**src/rtl/input_conditioner.sv**
```systemverilog
// input_conditioner: synchronise and debounce eight slow inputs, then hold the last
// one-hot code of each 4-bit group so downstream decoders never see illegal values.
module input_conditioner #(
    parameter int DEBOUNCE_CYCLES = 500000
) (
    input  logic       clk,
    input  logic       reset,
    input  logic [3:0] sensor_raw,
    input  logic [3:0] op_raw,
    output logic [3:0] sensor_clean,
    output logic [3:0] op_clean,
    output logic       sensor_valid,
    output logic       op_valid,
    output logic [3:0] sensor_held,
    output logic [3:0] op_held,
    output logic       change_strobe
);
    localparam int CNT_W = $clog2(DEBOUNCE_CYCLES + 1);
    localparam logic [CNT_W-1:0] CNT_MAX = CNT_W'(DEBOUNCE_CYCLES - 1);

    logic [7:0]       sync1_q, sync2_q;
    logic [7:0]       clean_q, clean_d;
    logic [CNT_W-1:0] cnt_q [8];
    logic [CNT_W-1:0] cnt_d [8];
    logic [3:0]       s_held_q, s_held_d, o_held_q, o_held_d;
    logic             strobe_q, strobe_d;
    logic             s_upd, o_upd;

    always_comb begin
        clean_d = clean_q;
        for (int i = 0; i < 8; i++) begin
            cnt_d[i]   = (sync2_q[i] == clean_q[i] || cnt_q[i] == CNT_MAX) ? '0 : cnt_q[i] + 1'b1;
            clean_d[i] = (sync2_q[i] != clean_q[i] && cnt_q[i] == CNT_MAX) ? sync2_q[i] : clean_q[i];
        end
        sensor_valid = $countones(clean_q[3:0]) == 1;
        op_valid     = $countones(clean_q[7:4]) == 1;
        s_upd        = sensor_valid && clean_q[3:0] != s_held_q;
        o_upd        = op_valid && clean_q[7:4] != o_held_q;
        s_held_d     = s_upd ? clean_q[3:0] : s_held_q;
        o_held_d     = o_upd ? clean_q[7:4] : o_held_q;
        strobe_d     = s_upd || o_upd;
    end

    always_ff @(posedge clk or negedge reset) begin
        if (!reset) begin
            sync1_q  <= '0;
            sync2_q  <= '0;
            clean_q  <= '0;
            for (int i = 0; i < 8; i++) cnt_q[i] <= '0;
            s_held_q <= 4'b0001;
            o_held_q <= 4'b0001;
            strobe_q <= 1'b0;
        end else begin
            sync1_q  <= {op_raw, sensor_raw};
            sync2_q  <= sync1_q;
            clean_q  <= clean_d;
            for (int i = 0; i < 8; i++) cnt_q[i] <= cnt_d[i];
            s_held_q <= s_held_d;
            o_held_q <= o_held_d;
            strobe_q <= strobe_d;
        end
    end

    assign sensor_clean  = clean_q[3:0];
    assign op_clean      = clean_q[7:4];
    assign sensor_held   = s_held_q;
    assign op_held       = o_held_q;
    assign change_strobe = strobe_q;
endmodule

```
**config.mk**
```make
export PLATFORM = asap7
export DESIGN_NAME = input_conditioner
export DESIGN_NICKNAME = d
export VERILOG_FILES = /design/src/rtl/input_conditioner.sv
export SDC_FILE = /design/constraint.sdc
export NUM_CORES = 1
export LEC_CHECK = 0
export BUFFER_PORTS_ARGS = -buffer_cell BUFx2_ASAP7_75t_R
export CAP_MARGIN = 20
export CORE_MARGIN = 1.2
export CORE_UTILIZATION = 35
export CORNER = WC
export CTS_CLUSTER_DIAMETER = 5
export DETAILED_ROUTE_END_ITERATION = 10
export GPL_ROUTABILITY_DRIVEN = 0
export PLACE_DENSITY_LB_ADDON = 0.12
export SETUP_SLACK_MARGIN = 15.0
export SYNTH_ARGS = -nofsm -noshare
export SYNTH_HDL_FRONTEND = slang
export SYNTH_SLANG_ARGS = --single-unit
export TNS_END_PERCENT = 30
```
**constraint.sdc**
```tcl
# times in ps, capacitances in fF
create_clock -name clk -period 520 [get_ports clk]
set_input_delay 52 -clock clk [delete_from_list [all_inputs] [get_ports clk]]
set_output_delay 52 -clock clk [all_outputs]
set_load 2 [all_outputs]
```
# == After elaboration in Yosys (flattened, before gate mapping) ==
# Cells that the tools add are included.
# classes
add_sub_neg,14
n_eq_ne,28
mux,8
n_reduce_logical,19
# ops
cell,count
"19-bit by 1-bit adder with 19-bit output, second input constant",8
"19-bit equality test, second input constant",8
19-bit two-way mux,8
1-bit logical AND,10
1-bit logical OR,9
1-bit by 1-bit adder with 2-bit output,4
1-bit equality test,8
1-bit inequality test,8
4-bit inequality test,2
2-bit by 2-bit adder with 3-bit output,2
"3-bit by 1-bit equality test with 1-bit output, second input constant",2
# totals
ff_bits,185
input_bits,10
output_inout_bits,19
elab_cells,90

# == Depth between registers and ports, before layout ==
# Gate-level depths: netlist of the first run.
# depth
word_depth,5
ltp_mapped,8
depth_no_buf,7

# == Least setup slack after synthesis of the first run ==
# OpenSTA, ideal clock, no wires.
# synth_timing
path_kind,register -> register
startpoint,reg cnt_q[114] (netlist name)
endpoint,reg cnt_q[131] (netlist name)
setup_ps,32.4
t_arrival_ps,476.2
required_ps,487.6
slack_ps,11.4
stages_incl_launch_ff,7
path_buffers,1
synth_period_minus_slack_ps,508.6
path_cell_list,DFFASRHQNx1 > OR5x2 > OR4x2 > OR4x1 > OAI21x1 > OA211x2 > BUFx6f
# synth_rtl
element,line,rtl
"start, declared",23,logic [CNT_W-1:0] cnt_q [8];

# == Worst setup path in the final report of the first run ==
# layout_timing
startpoint,reg clean_q[5]
endpoint,out op_valid
# layout_between
elab_chain_len,3
# layout_rtl
element,line,rtl
"start, declared",22,"logic [7:0] clean_q, clean_d;"
"start signal, assigned",56,clean_q <= clean_d;
1-bit by 1-bit adder with 2-bit output (implied by the code),36,op_valid = $countones(clean_q[7:4]) == 1;
2-bit by 2-bit adder with 3-bit output (implied by the code),36,
3-bit by 1-bit equality test with 1-bit output,36,
"end, declared",13,"output logic op_valid,"
# No other way between the ends.

==> results.md, run 1 <==
- Min-Delay Path Class: in -> async
- Number of DRC markers in iteration 0: 235
- Area inside the core boundary: 362 um^2
- Overall global routing resource usage: 0.0566
- Data arrival time of the critical path: 438 ps
- Final critical-path share of the clock period: 0.942
- Critical Path RT: 468 ps
- Highest net fanout along the worst path: 4
- Initial Utilization: 0.358
- Clock tree from TritonCTS: done
- Worst path cell trace: XOR2x2 > AO21x1 > AOI21x1 > INVx2 > BUFx2
- Filler instances: 1914
- Share of the synthesized area in the top cell type: 0.540
- Pin slew with the least headroom to its limit: 177 ps
- Pin count of the biggest net entering global routing: 75
- Capturing element type of the critical path: primary output
- Post-Route WL: about 2.2 mm
- Worst path top cell family by delay: flip-flops
- Maximum level of the CTS H-tree: 4
- Worst-case setup margin in the final layout: 30.0 ps
- Share of flip-flops with an asynchronous set or reset: 1.00
- HPWL after DPL: around 1.5 mm
- Leading area contributor after synthesis: DFFASRHQNx1
- Leakage Power: 1540 nW
- Clk slew on worst S/H paths: 25 ps
- DRT Pass-1 Iters: 4
- Residual DRC count: 0
- Setup violations, final: 0
- Number of clock buffers inserted by TritonCTS: 17
- Final Net Count: 1114
- Die outline area: 469 um^2
- Max-cap viol count: 0
- TNS Setup: 0 ps
- Pwr per Cell Area: 3290 mW/mm^2
- Cell with the largest stage delay on the worst path: DFFASRHQNx1
- Number of global-route vias before repair: 7517
- Per-cell routed wire length: ~1.7 um
- Number of distinct library cells after synthesis: 31
- Worst slack at placement: a little over 40 ps
- Die Y: 21.7 um
- Site row count: 70
- Number of buffer and inverter stages on the critical path: 2
- Clock root buffer: BUFx4
- Total Power Consumption: 0.000505 W
- Longest Clk Path Bufs: 2
- Worst setup path start: clean_q[5]$_DFFE_PN0P_
- Setup skew after layout: 8.63 ps
- Ys flop type: DFFASRHQNx1
- Gate count of the mapped netlist: 819
- Hold Slack: 2.84 ps
- Sequential-to-total area share from yosys stat: 0.540
- Yosys warns: 1
- Die outline width: 21.7 um
- Largest cells by area after synthesis: DFFASRHQNx1, AND3x1, NAND2x1
- Number of storage elements in the synthesis netlist: 185
- Largest voltage drop on the vdd net: 1.57 mV
- Post-Synthesis Mean Instance Area: 0.159 um^2
- Vias: 8197
- Area Overhead vs Synth: 18.3%
- Critical path class: reg -> out
- Most instantiated library cell after synthesis: DFFASRHQNx1
- Via/cell ratio: around 6.5
- Tmin final: 490 ps
- RSZ-0062 raised after global routing: true
- FMAX: around 2000 MHz
- Count of input and output buffers: 28
- Share of post-route cells with drive strength above 1: 0.259
- Most numerous cell types in the synthesized netlist: DFFASRHQNx1, AND3x1, NAND2x1
- Final slew viol count: 0
- Result of the run: finished, final reports clean
- Sink count of the clock tree: 185
- Global-route wire length before repair: approximately 3.6 mm
- Launch point of the worst reg-to-reg path: cnt_q[2]$_DFF_PN0_
- Nature of the critical path startpoint: flop
- Post-synthesis instance area: between 100 and 150 um^2
- Number of ports placed on the die boundary: 29
- Max-slew headroom at the worst pin: 0.447
- Clock latency on the worst-skew pair: 130 ps
- Final hold viol count: 0
- Antenna Diode Count: 0
- Remaining antenna violation count: 0
- Grt ovf: 0
- Maximum single-stage delay on the critical path: 116 ps
## stage by stage
stage | instances | instance area (um^2) | utilization
4_1_cts | 1251 | 153 | 0.423
3_3_place_gp | 1179 | 145 | 0.399
3_5_place_dp | 1179 | 145 | 0.399
5_1_grt | 1257 | 154 | 0.424
2_1_floorplan | 1003 | 138 | -
6_report | 1257 | 154 | 0.424
## final cells by class
type	count	area (um^2)	area share
sequential	185	70.1	0.457
clock inverter	11	1.24	0.00807
tap	140	4.08	0.0266
multi-input combinational	547	54.9	0.358
tie	185	8.09	0.0527
clock buffer	21	4.13	0.0269
inverter	58	2.58	0.0168
timing repair buffer	110	8.38	0.0546
## where the power goes
part           internal (W)  switching, W
clock              0.000138      0.000127
sequential         0.000196    0.00000421
combinational     0.0000138     0.0000235
## registers in the layout, indices dropped and copies added (netlist names)
register and count:
change_strobe 1, clean_q 8, cnt_q 152, op_held 4, sensor_held 4, sync1_q 8
sync2_q 8
## cells in the final DEF, fill, tap and decap left out, types with 2 or more instances in the layout
cell         instances
AND2x2              36
AND3x1             121
AND3x2               2
AND4x1              13
AND5x1               8
AO21x1               2
AOI21x1              6
AOI22x1              2
BUFx10              18
BUFx2              105
BUFx6f               2
BUFx8                4
DFFASRHQNx1        185
INVx1               55
INVx2                3
INVx3                4
INVx5                5
NAND2x1             90
NOR2x1              12
NOR3x1               2
OA211x2              4
OA21x2              12
OAI21x1             31
OR2x2               34
OR3x1               65
OR4x1               37
OR4x2                2
OR5x1               11
TIEHIx1            185
XNOR2x1              2
XNOR2x2             10
XOR2x2              42
## worst paths after layout
kind                                     endpoint  slack [ps]  cells past startpoint
setup / recovery                         op_valid          30                      5
hold / removal               cnt_q[104]$_DFF_PN0_           3                      4
setup reg to reg              cnt_q[15]$_DFF_PN0_          35                      6
hold reg to reg              sync2_q[0]$_DFF_PN0_          67                      1
max in group asynchronous  op_held[0]$_DFFE_PN1P_         393                      4
min in group clk             sync1_q[2]$_DFF_PN0_          25                      5
## kinds of logic (layout without fill, tap and decap cells)
logic type | after synthesis | in the layout | synth area share
AND/OR/NAND/NOR | 435 | 435 | 0.305
flip-flops | 185 | 185 | 0.540
buffers and inverters | 86 | 200 | 0.0366
AO/OA/AOI/OAI | 58 | 58 | 0.0509
XOR/XNOR | 54 | 54 | 0.0669
other | 1 | 185 | 0.000337
## timing repair
action / in CTS / in global routing
endpoints found under the hold margin: 82 / 0
endpoints found under the setup margin: 2 / 2
pin swaps: 1 / 2
hold buffers: 35 / 0
setup buffers: 5 / 6
## layer usage
| metal | vias to the layer above | routed length (um) | global-route usage |
|---|---|---|---|
| M4 | 32 | 90 | 0.0167 |
| M7 | - | 0 | 0 |
| M2 | 4807 | 987 | 0.136 |
| M5 | 2 | 37 | 0.0143 |
| M3 | 173 | 1060 | 0.111 |
| M6 | 0 | 0 | 0 |
| M1 | 3183 | - | - |
## tightest hold or removal path, cell delays in order
cell and delay [ps]:
BUFx2 19, BUFx2 23, BUFx8 32, BUFx6f 48
Note: power is estimated with default switching activity, not from simulation.
==> inputs of run 2 (changes only) <==
CORE_UTILIZATION = 30   (was 35)
==> run 2 against run 1 <==
- critical endpoint is now sensor_valid
- cell area rose by 0.58%
- sequential share of layout area decreased by 0.26 points
- combinational power grew 3%
- sequential power about the same
==> results.md, run 2 (same netlist as run 1, synthesis figures left out) <==
- Result of the run: finished, final reports clean
- Depth of the worst hold-timing path: 5
- Remaining antenna violation count: 0
- Share of post-route cells with drive strength above 1: 0.266
- Worst path cell trace: XOR2x2 > AO21x1 > AOI21x1 > INVx2 > BUFx2
- Number of global-route vias before repair: between 7k and 8k
- Clk slew on worst S/H paths: 27 ps
- RSZ-0062 raised after global routing: true
- Critical path class: reg -> out
- Max-slew headroom at the worst pin: 0.434
- Die outline width: 23.2 um
- Nature of the critical path startpoint: flop
- Number of clock buffers inserted by TritonCTS: 17
- FMAX: 2100 MHz
- Via/cell ratio: 6.48
- Maximum single-stage delay on the critical path: 109 ps
- Pin slew with the least headroom to its limit: 181 ps
- Leading cell types in the layout, fill and taps excluded: DFFASRHQNx1, TIEHIx1, AND3x1
- Final critical-path share of the clock period: 0.915
- Leakage Power: roughly 1600 nW
- Area Overhead vs Synth: 18.9%
- Register share of total power: 0.400
- Final hold viol count: 0
- Clock tree from TritonCTS: done
- DRT Pass-1 Iters: 4
- Combinational cell fraction of total power: 0.079
- Data arrival time of the critical path: between 400 and 500 ps
- Area inside the core boundary: around 430 um^2
- Detailed-routing wirelength on M2: 1.03 mm
- Launch point of the worst reg-to-reg path: cnt_q[4]$_DFF_PN0_
- Endpoint of the lowest-slack register-to-register path: cnt_q[16]$_DFF_PN0_
- Setup violations, final: 0
- Die outline area: 538 um^2
- Final cell count without fillers: between 1k and 1.5k
- Clock latency on the worst-skew pair: 134 ps
- Die Y: about 23 um
- Tmin final: 476 ps
- Net switching power of the design: 0.000151 W
- Site row count: 76
- Placed standard-cell area: between 100 and 150 um^2
- Number of buffer and inverter stages on the critical path: 2
- HPWL after DPL: 1.57 mm
- Highest net fanout along the worst path: 4
- Placed Instances: 1202
- Launch point of the worst hold path: op_raw[2]
- Global-route wire length before repair: 3.77 mm
- Maximum level of the CTS H-tree: 4
- Setup slack, reg-to-reg: 46 ps
- Largest voltage drop on the vdd net: roughly 1.7 mV
- Pin count of the biggest net entering global routing: 49
- Final slew viol count: 0
- Overall global routing resource usage: 0.0544
- Residual DRC count: 0
- Fin util: 0.363
- Antenna Diode Count: 0
- Largest reg by FF count: cnt_q
- Capturing element type of the critical path: primary output
- Longest Clk Path Bufs: 2
- Pwr per Cell Area: 3250 mW/mm^2
- Critical Path RT: 468 ps
- Clock root buffer: BUFx4
- Count of input and output buffers: 28
- End point of the worst hold path: sync1_q[6]$_DFF_PN0_
- Number of flip-flops under the largest register name: 152
- Internal Dissipation: 0.000349 W
- Post-Route WL: 2.30 mm
- Grt ovf: 0
- TNS Setup: 0 ps
- Number of ports placed on the die boundary: 29
- Number of DRC markers in iteration 0: between 150 and 200
- Worst reg-to-reg path cell count: 5
- Max-cap viol count: 0
- Cell with the largest stage delay on the worst path: DFFASRHQNx1
- WL M3: between 1 and 1.5 mm
- Sink count of the clock tree: roughly 190
- Detail Route M4 WL: approximately 120 um
- Final Net Count: between 1k and 1.5k
- Design area: 154 um^2
- Switching part of the total power: 0.300
- Relative contribution of the clock network to total power: 0.521
- Setup skew after layout: 8.41 ps
- Min-Delay Path Class: in -> reg
- Initial Utilization: 0.305
- Per-cell routed wire length: between 1.5 and 2 um
- Vias: 8290
- Worst path top cell family by delay: flip-flops
==> run 2: cell count changes in the layout (fill, tap and decap cells not counted), moves of 2 or more <==
cell	before	now
INVx4	0	2
INVx5	5	0
BUFx2	105	118
BUFx5	0	3
BUFx6f	2	0
INVx6	1	3
==> run 2: per-layer routing <==
metal | GRT usage | part of all wire | vias up
M6 | 0 | 0 | 0
M1 | - | - | 3205
M2 | 0.130 | 0.45 | 4822
M4 | 0.0195 | 0.053 | 40
M5 | 0.0208 | 0.027 | 0
M7 | 0 | 0 | -
M3 | 0.0992 | 0.47 | 223
==> run 2: worst max path at each step <==
stage | startpoint | slack [ps] | cells after the start | end
2_1_floorplan | cnt_q[76]$_DFF_PN0_ | 12 | 7 | cnt_q[92]$_DFF_PN0_
3_3_place_gp | cnt_q[116]$_DFF_PN0_ | 54 | 5 | cnt_q[130]$_DFF_PN0_
3_5_place_dp | cnt_q[116]$_DFF_PN0_ | 51 | 5 | cnt_q[131]$_DFF_PN0_
4_1_cts | clean_q[5]$_DFFE_PN0P_ | 9 | 5 | op_valid
5_1_grt | clean_q[0]$_DFFE_PN0P_ | 12 | 5 | sensor_valid
6_report | clean_q[0]$_DFFE_PN0P_ | 44 | 5 | sensor_valid
==> run 2: layout make-up <==
cell class / count / area, um^2
fill: 2095 / 271
sequential: 185 / 70.1
multi-input combinational: 547 / 54.9
timing repair buffer: 123 / 9.32
tie: 185 / 8.09
tap: 152 / 4.43
clock buffer: 22 / 4.23
inverter: 58 / 2.58
clock inverter: 8 / 0.744
==> run 2: worst reg2reg max path, delay by kind of cell (launching register included) <==
| family | cells | stage delay (ps) |
|---|---|---|
| xor+xnor | 1 | 54 |
| simple gates | 4 | 278 |
| flops | 1 | 111 |
==> run 2: timing repair <==
| item | CTS | global route |
|---|---|---|
| hold buffers | 35 | 1 |
| setup buffers | 7 | 5 |
| endpoints found under the hold margin | 56 | 2 |
| pin swaps | 2 | 4 |
| setup endpoints to repair | 2 | 2 |
| cloned | 0 | 0 |
==> run 2: per-stage QoR <==
step | hold WS (ps) | total power, W | worst slack, ps
finish | 20.5 | 0.000501 | 44.3
global route | 4.68 | 0.000525 | 12.1
CTS | 5.19 | 0.000511 | 9.05
detailed placement | 58.9 | 0.000241 | 50.5
global placement | 58.8 | 0.000241 | 54.3
floorplan | 9.16 | 0.000229 | 12.1
==> run 2: power groups by stage <==
stage	Sequential [W]	Combinational (W)	Clock [W]
5_1_grt	0.000201	0.0000427	0.000282
4_1_cts	0.000201	0.0000397	0.000270
3_3_place_gp	0.000206	0.0000359	0
2_1_floorplan	0.000207	0.0000224	0
6_report	0.000201	0.0000394	0.000261
3_5_place_dp	0.000205	0.0000359	0
==> inputs of run 3 (changes only) <==
ABC_AREA = 1   (was default)
==> run 3 against run 2 <==
- non-clock buffer count shrank 21
- sequential share of layout area shrank 10 points
- synthesized area grew 34%
- cell area grew 29%
- setup slack lost 4.8 ps
- synthesized cell count grew 49%
- clock power grew 30%
- die area grew 30%
- critical path depth shrank 1
- critical endpoint is now op_valid
==> results.md, run 3 <==
- Total Power Consumption: 0.000585 W
- Vias: 10.2k
- Final hold viol count: 0
- Setup skew after layout: about 11 ps
- Largest cells by area after synthesis: DFFASRHQNx1, NOR2x1, NAND2x1
- Most numerous cell types in the synthesized netlist: NOR2x1, DFFASRHQNx1, NAND2x1
- Number of distinct library cells after synthesis: 34
- Min-Delay Path Class: in -> reg
- Nature of the critical path startpoint: flop
- Number of global-route vias before repair: ~9.6k
- Largest voltage drop on the vdd net: 1.98 mV
- Final slew viol count: 0
- Leakage Power: 1980 nW
- Final critical-path share of the clock period: 0.924
- Maximum single-stage delay on the critical path: 125 ps
- Initial Utilization: 0.305
- Launch point of the worst hold path: sensor_raw[0]
- Site row count: 88
- Per-cell routed wire length: 1.77 um
- Capturing element type of the critical path: primary output
- Post-synthesis instance area: 174 um^2
- Number of flip-flops under the largest register name: around 150
- Area Overhead vs Synth: 14.4%
- Maximum level of the CTS H-tree: 4
- Residual DRC count: 0
- Max-slew headroom at the worst pin: 0.453
- Antenna Diode Count: 0
- Sequential-to-total area share from yosys stat: 0.403
- Launch point of the worst reg-to-reg path: cnt_q[114]$_DFF_PN0_
- Count of input and output buffers: 28
- Worst path top cell family by delay: flip-flops
- Most common library cell in the layout ignoring fill and taps: NOR2x1
- Gate count of the mapped netlist: 1224
- Tmin final: ~480 ps
- Number of DRC markers in iteration 0: 173
- Number of ports placed on the die boundary: 29
- Number of buffer and inverter stages on the critical path: 2
- DRT Pass-1 Iters: 3
- Die outline area: around 700 um^2
- Share of the synthesized area in the top cell type: 0.403
- FMAX: 2080 MHz
- Worst path cell trace: XOR2x2 > OAI21x1 > INVx2 > BUFx2
- Filler instances: 2854
- Overall global routing resource usage: 0.0547
- Highest net fanout along the worst path: 6
- Grt ovf: 0
- Longest Clk Path Bufs: 2
- Yosys warns: 1
- Setup slack, reg-to-reg: 79 ps
- Area inside the core boundary: 571 um^2
- Critical Path RT: 468 ps
- Pwr per Cell Area: 2940 mW/mm^2
- Final Net Count: about 1.5k
- Die outline width: around 26 um
- Post-Synthesis Mean Instance Area: 0.142 um^2
- Global-route wire length before repair: about 5 mm
- End point of the worst hold path: sync1_q[0]$_DFF_PN0_
- Clk slew on worst S/H paths: 20 ps
- Share of post-route cells with drive strength above 1: 0.233
- Sink count of the clock tree: 185
- Clock root buffer: BUFx8
- Number of clock buffers inserted by TritonCTS: 17
- Endpoint of the lowest-slack register-to-register path: cnt_q[116]$_DFF_PN0_
- Result of the run: finished, final reports clean
- Pin count of the biggest net entering global routing: 65
- Post-Route WL: 3.00 mm
- Via/cell ratio: 6.01
- Depth of the worst hold-timing path: 4
- Clock latency on the worst-skew pair: roughly 120 ps
- Die Y: approximately 26 um
- Setup violations, final: 0
- RSZ-0062 raised after global routing: true
- Share of flip-flops with an asynchronous set or reset: 1.00
- Remaining antenna violation count: 0
- Number of storage elements in the synthesis netlist: 185
- Pin slew with the least headroom to its limit: 175 ps
- Leading cell types in the layout, fill and taps excluded: NOR2x1, DFFASRHQNx1, TIEHIx1
- Most instantiated library cell after synthesis: NOR2x1
- Critical path class: reg -> out
- Clock tree from TritonCTS: done
- Max-cap viol count: 0
- Ys flop type: DFFASRHQNx1
- TNS Setup: 0 ps
- Data arrival time of the critical path: approximately 430 ps
- Cell with the largest stage delay on the worst path: DFFASRHQNx1
- Leading area contributor after synthesis: DFFASRHQNx1
- HPWL after DPL: 2.19 mm
- Worst reg-to-reg path cell count: 7
- Largest reg by FF count: cnt_q
-- run 3: cell count changes after synthesis, moves of 42 or more --
| cell | delta |
|---|---|
| INVx1 | +69 |
| NAND2x1 | +94 |
| OR3x1 | -57 |
| NOR2x1 | +270 |
| NAND3x1 | +46 |
| AND3x1 | -101 |
| NOR2x2 | +42 |
-- run 3: worst max path at each step --
stage / start / end / slack, ps / depth (start not counted)
2_1_floorplan: cnt_q[76]$_DFF_PN0_ / cnt_q[85]$_DFF_PN0_ / 121 / 6
3_3_place_gp: cnt_q[114]$_DFF_PN0_ / cnt_q[115]$_DFF_PN0_ / 87 / 7
3_5_place_dp: cnt_q[114]$_DFF_PN0_ / cnt_q[115]$_DFF_PN0_ / 82 / 7
4_1_cts: clean_q[3]$_DFFE_PN0P_ / sensor_valid / 14 / 3
5_1_grt: clean_q[1]$_DFFE_PN0P_ / sensor_valid / 12 / 4
6_report: clean_q[7]$_DFFE_PN0P_ / op_valid / 40 / 4
-- run 3: timing repair --
item	CTS	global route
endpoints found under the hold margin	74	0
endpoints found under the setup margin	2	2
hold buffers	29	0
setup buffers	2	9
-- run 3: per-stage QoR --
step                std cells  instance area (um^2)  hold slack (ps)  worst slack [ps]   util
floorplan                1408                   182             9.16               121      -
global placement         1619                   189             58.8              86.8  0.331
detailed placement       1619                   189             59.1              81.8  0.331
CTS                      1680                   198             2.73              13.8  0.347
global route             1689                   199             1.37              12.2  0.349
finish                   1689                   199             11.9              39.5  0.349
-- run 3: final cells by class --
cell class | instances | area [um^2] | share of cell area
Clock buffer | 22 | 6.04 | 0.0303
Clock inverter | 8 | 0.962 | 0.00484
Inverter | 134 | 6.01 | 0.0302
Multi-Input combinational cell | 877 | 94.3 | 0.474
Sequential cell | 185 | 70.1 | 0.352
Tap cell | 176 | 5.13 | 0.0258
Tie cell | 185 | 8.09 | 0.0407
Timing Repair Buffer | 102 | 8.33 | 0.0418
-- run 3: kinds of logic after synthesis --
kind of cell,Yosys count,synth area share
other,1,0.000251
flip-flops,185,0.403
buffers and inverters,161,0.0547
AO/OA/AOI/OAI,109,0.0698
AND/OR/NAND/NOR,669,0.381
XOR/XNOR,99,0.0912
-- run 3: worst min-delay path, stage by stage --
cell   delay [ps]
BUFx2          23
BUFx2          26
BUFx2          26
BUFx2          26
-- run 3: layer usage --
metal  global-route usage  routed length [um]  vias up
M7                      0                   0        -
M4                 0.0139                 103       42
M6                      0                   0        0
M2                  0.134                1410     5839
M1                      -                   -     4106
M3                  0.104                1430      169
M5                 0.0163                  57        0
-- run 3: power breakdown --
group | switching (W) | internal, W
combinational | 0.0000292 | 0.0000137
clock | 0.000139 | 0.000200
sequential | 0.00000519 | 0.000197
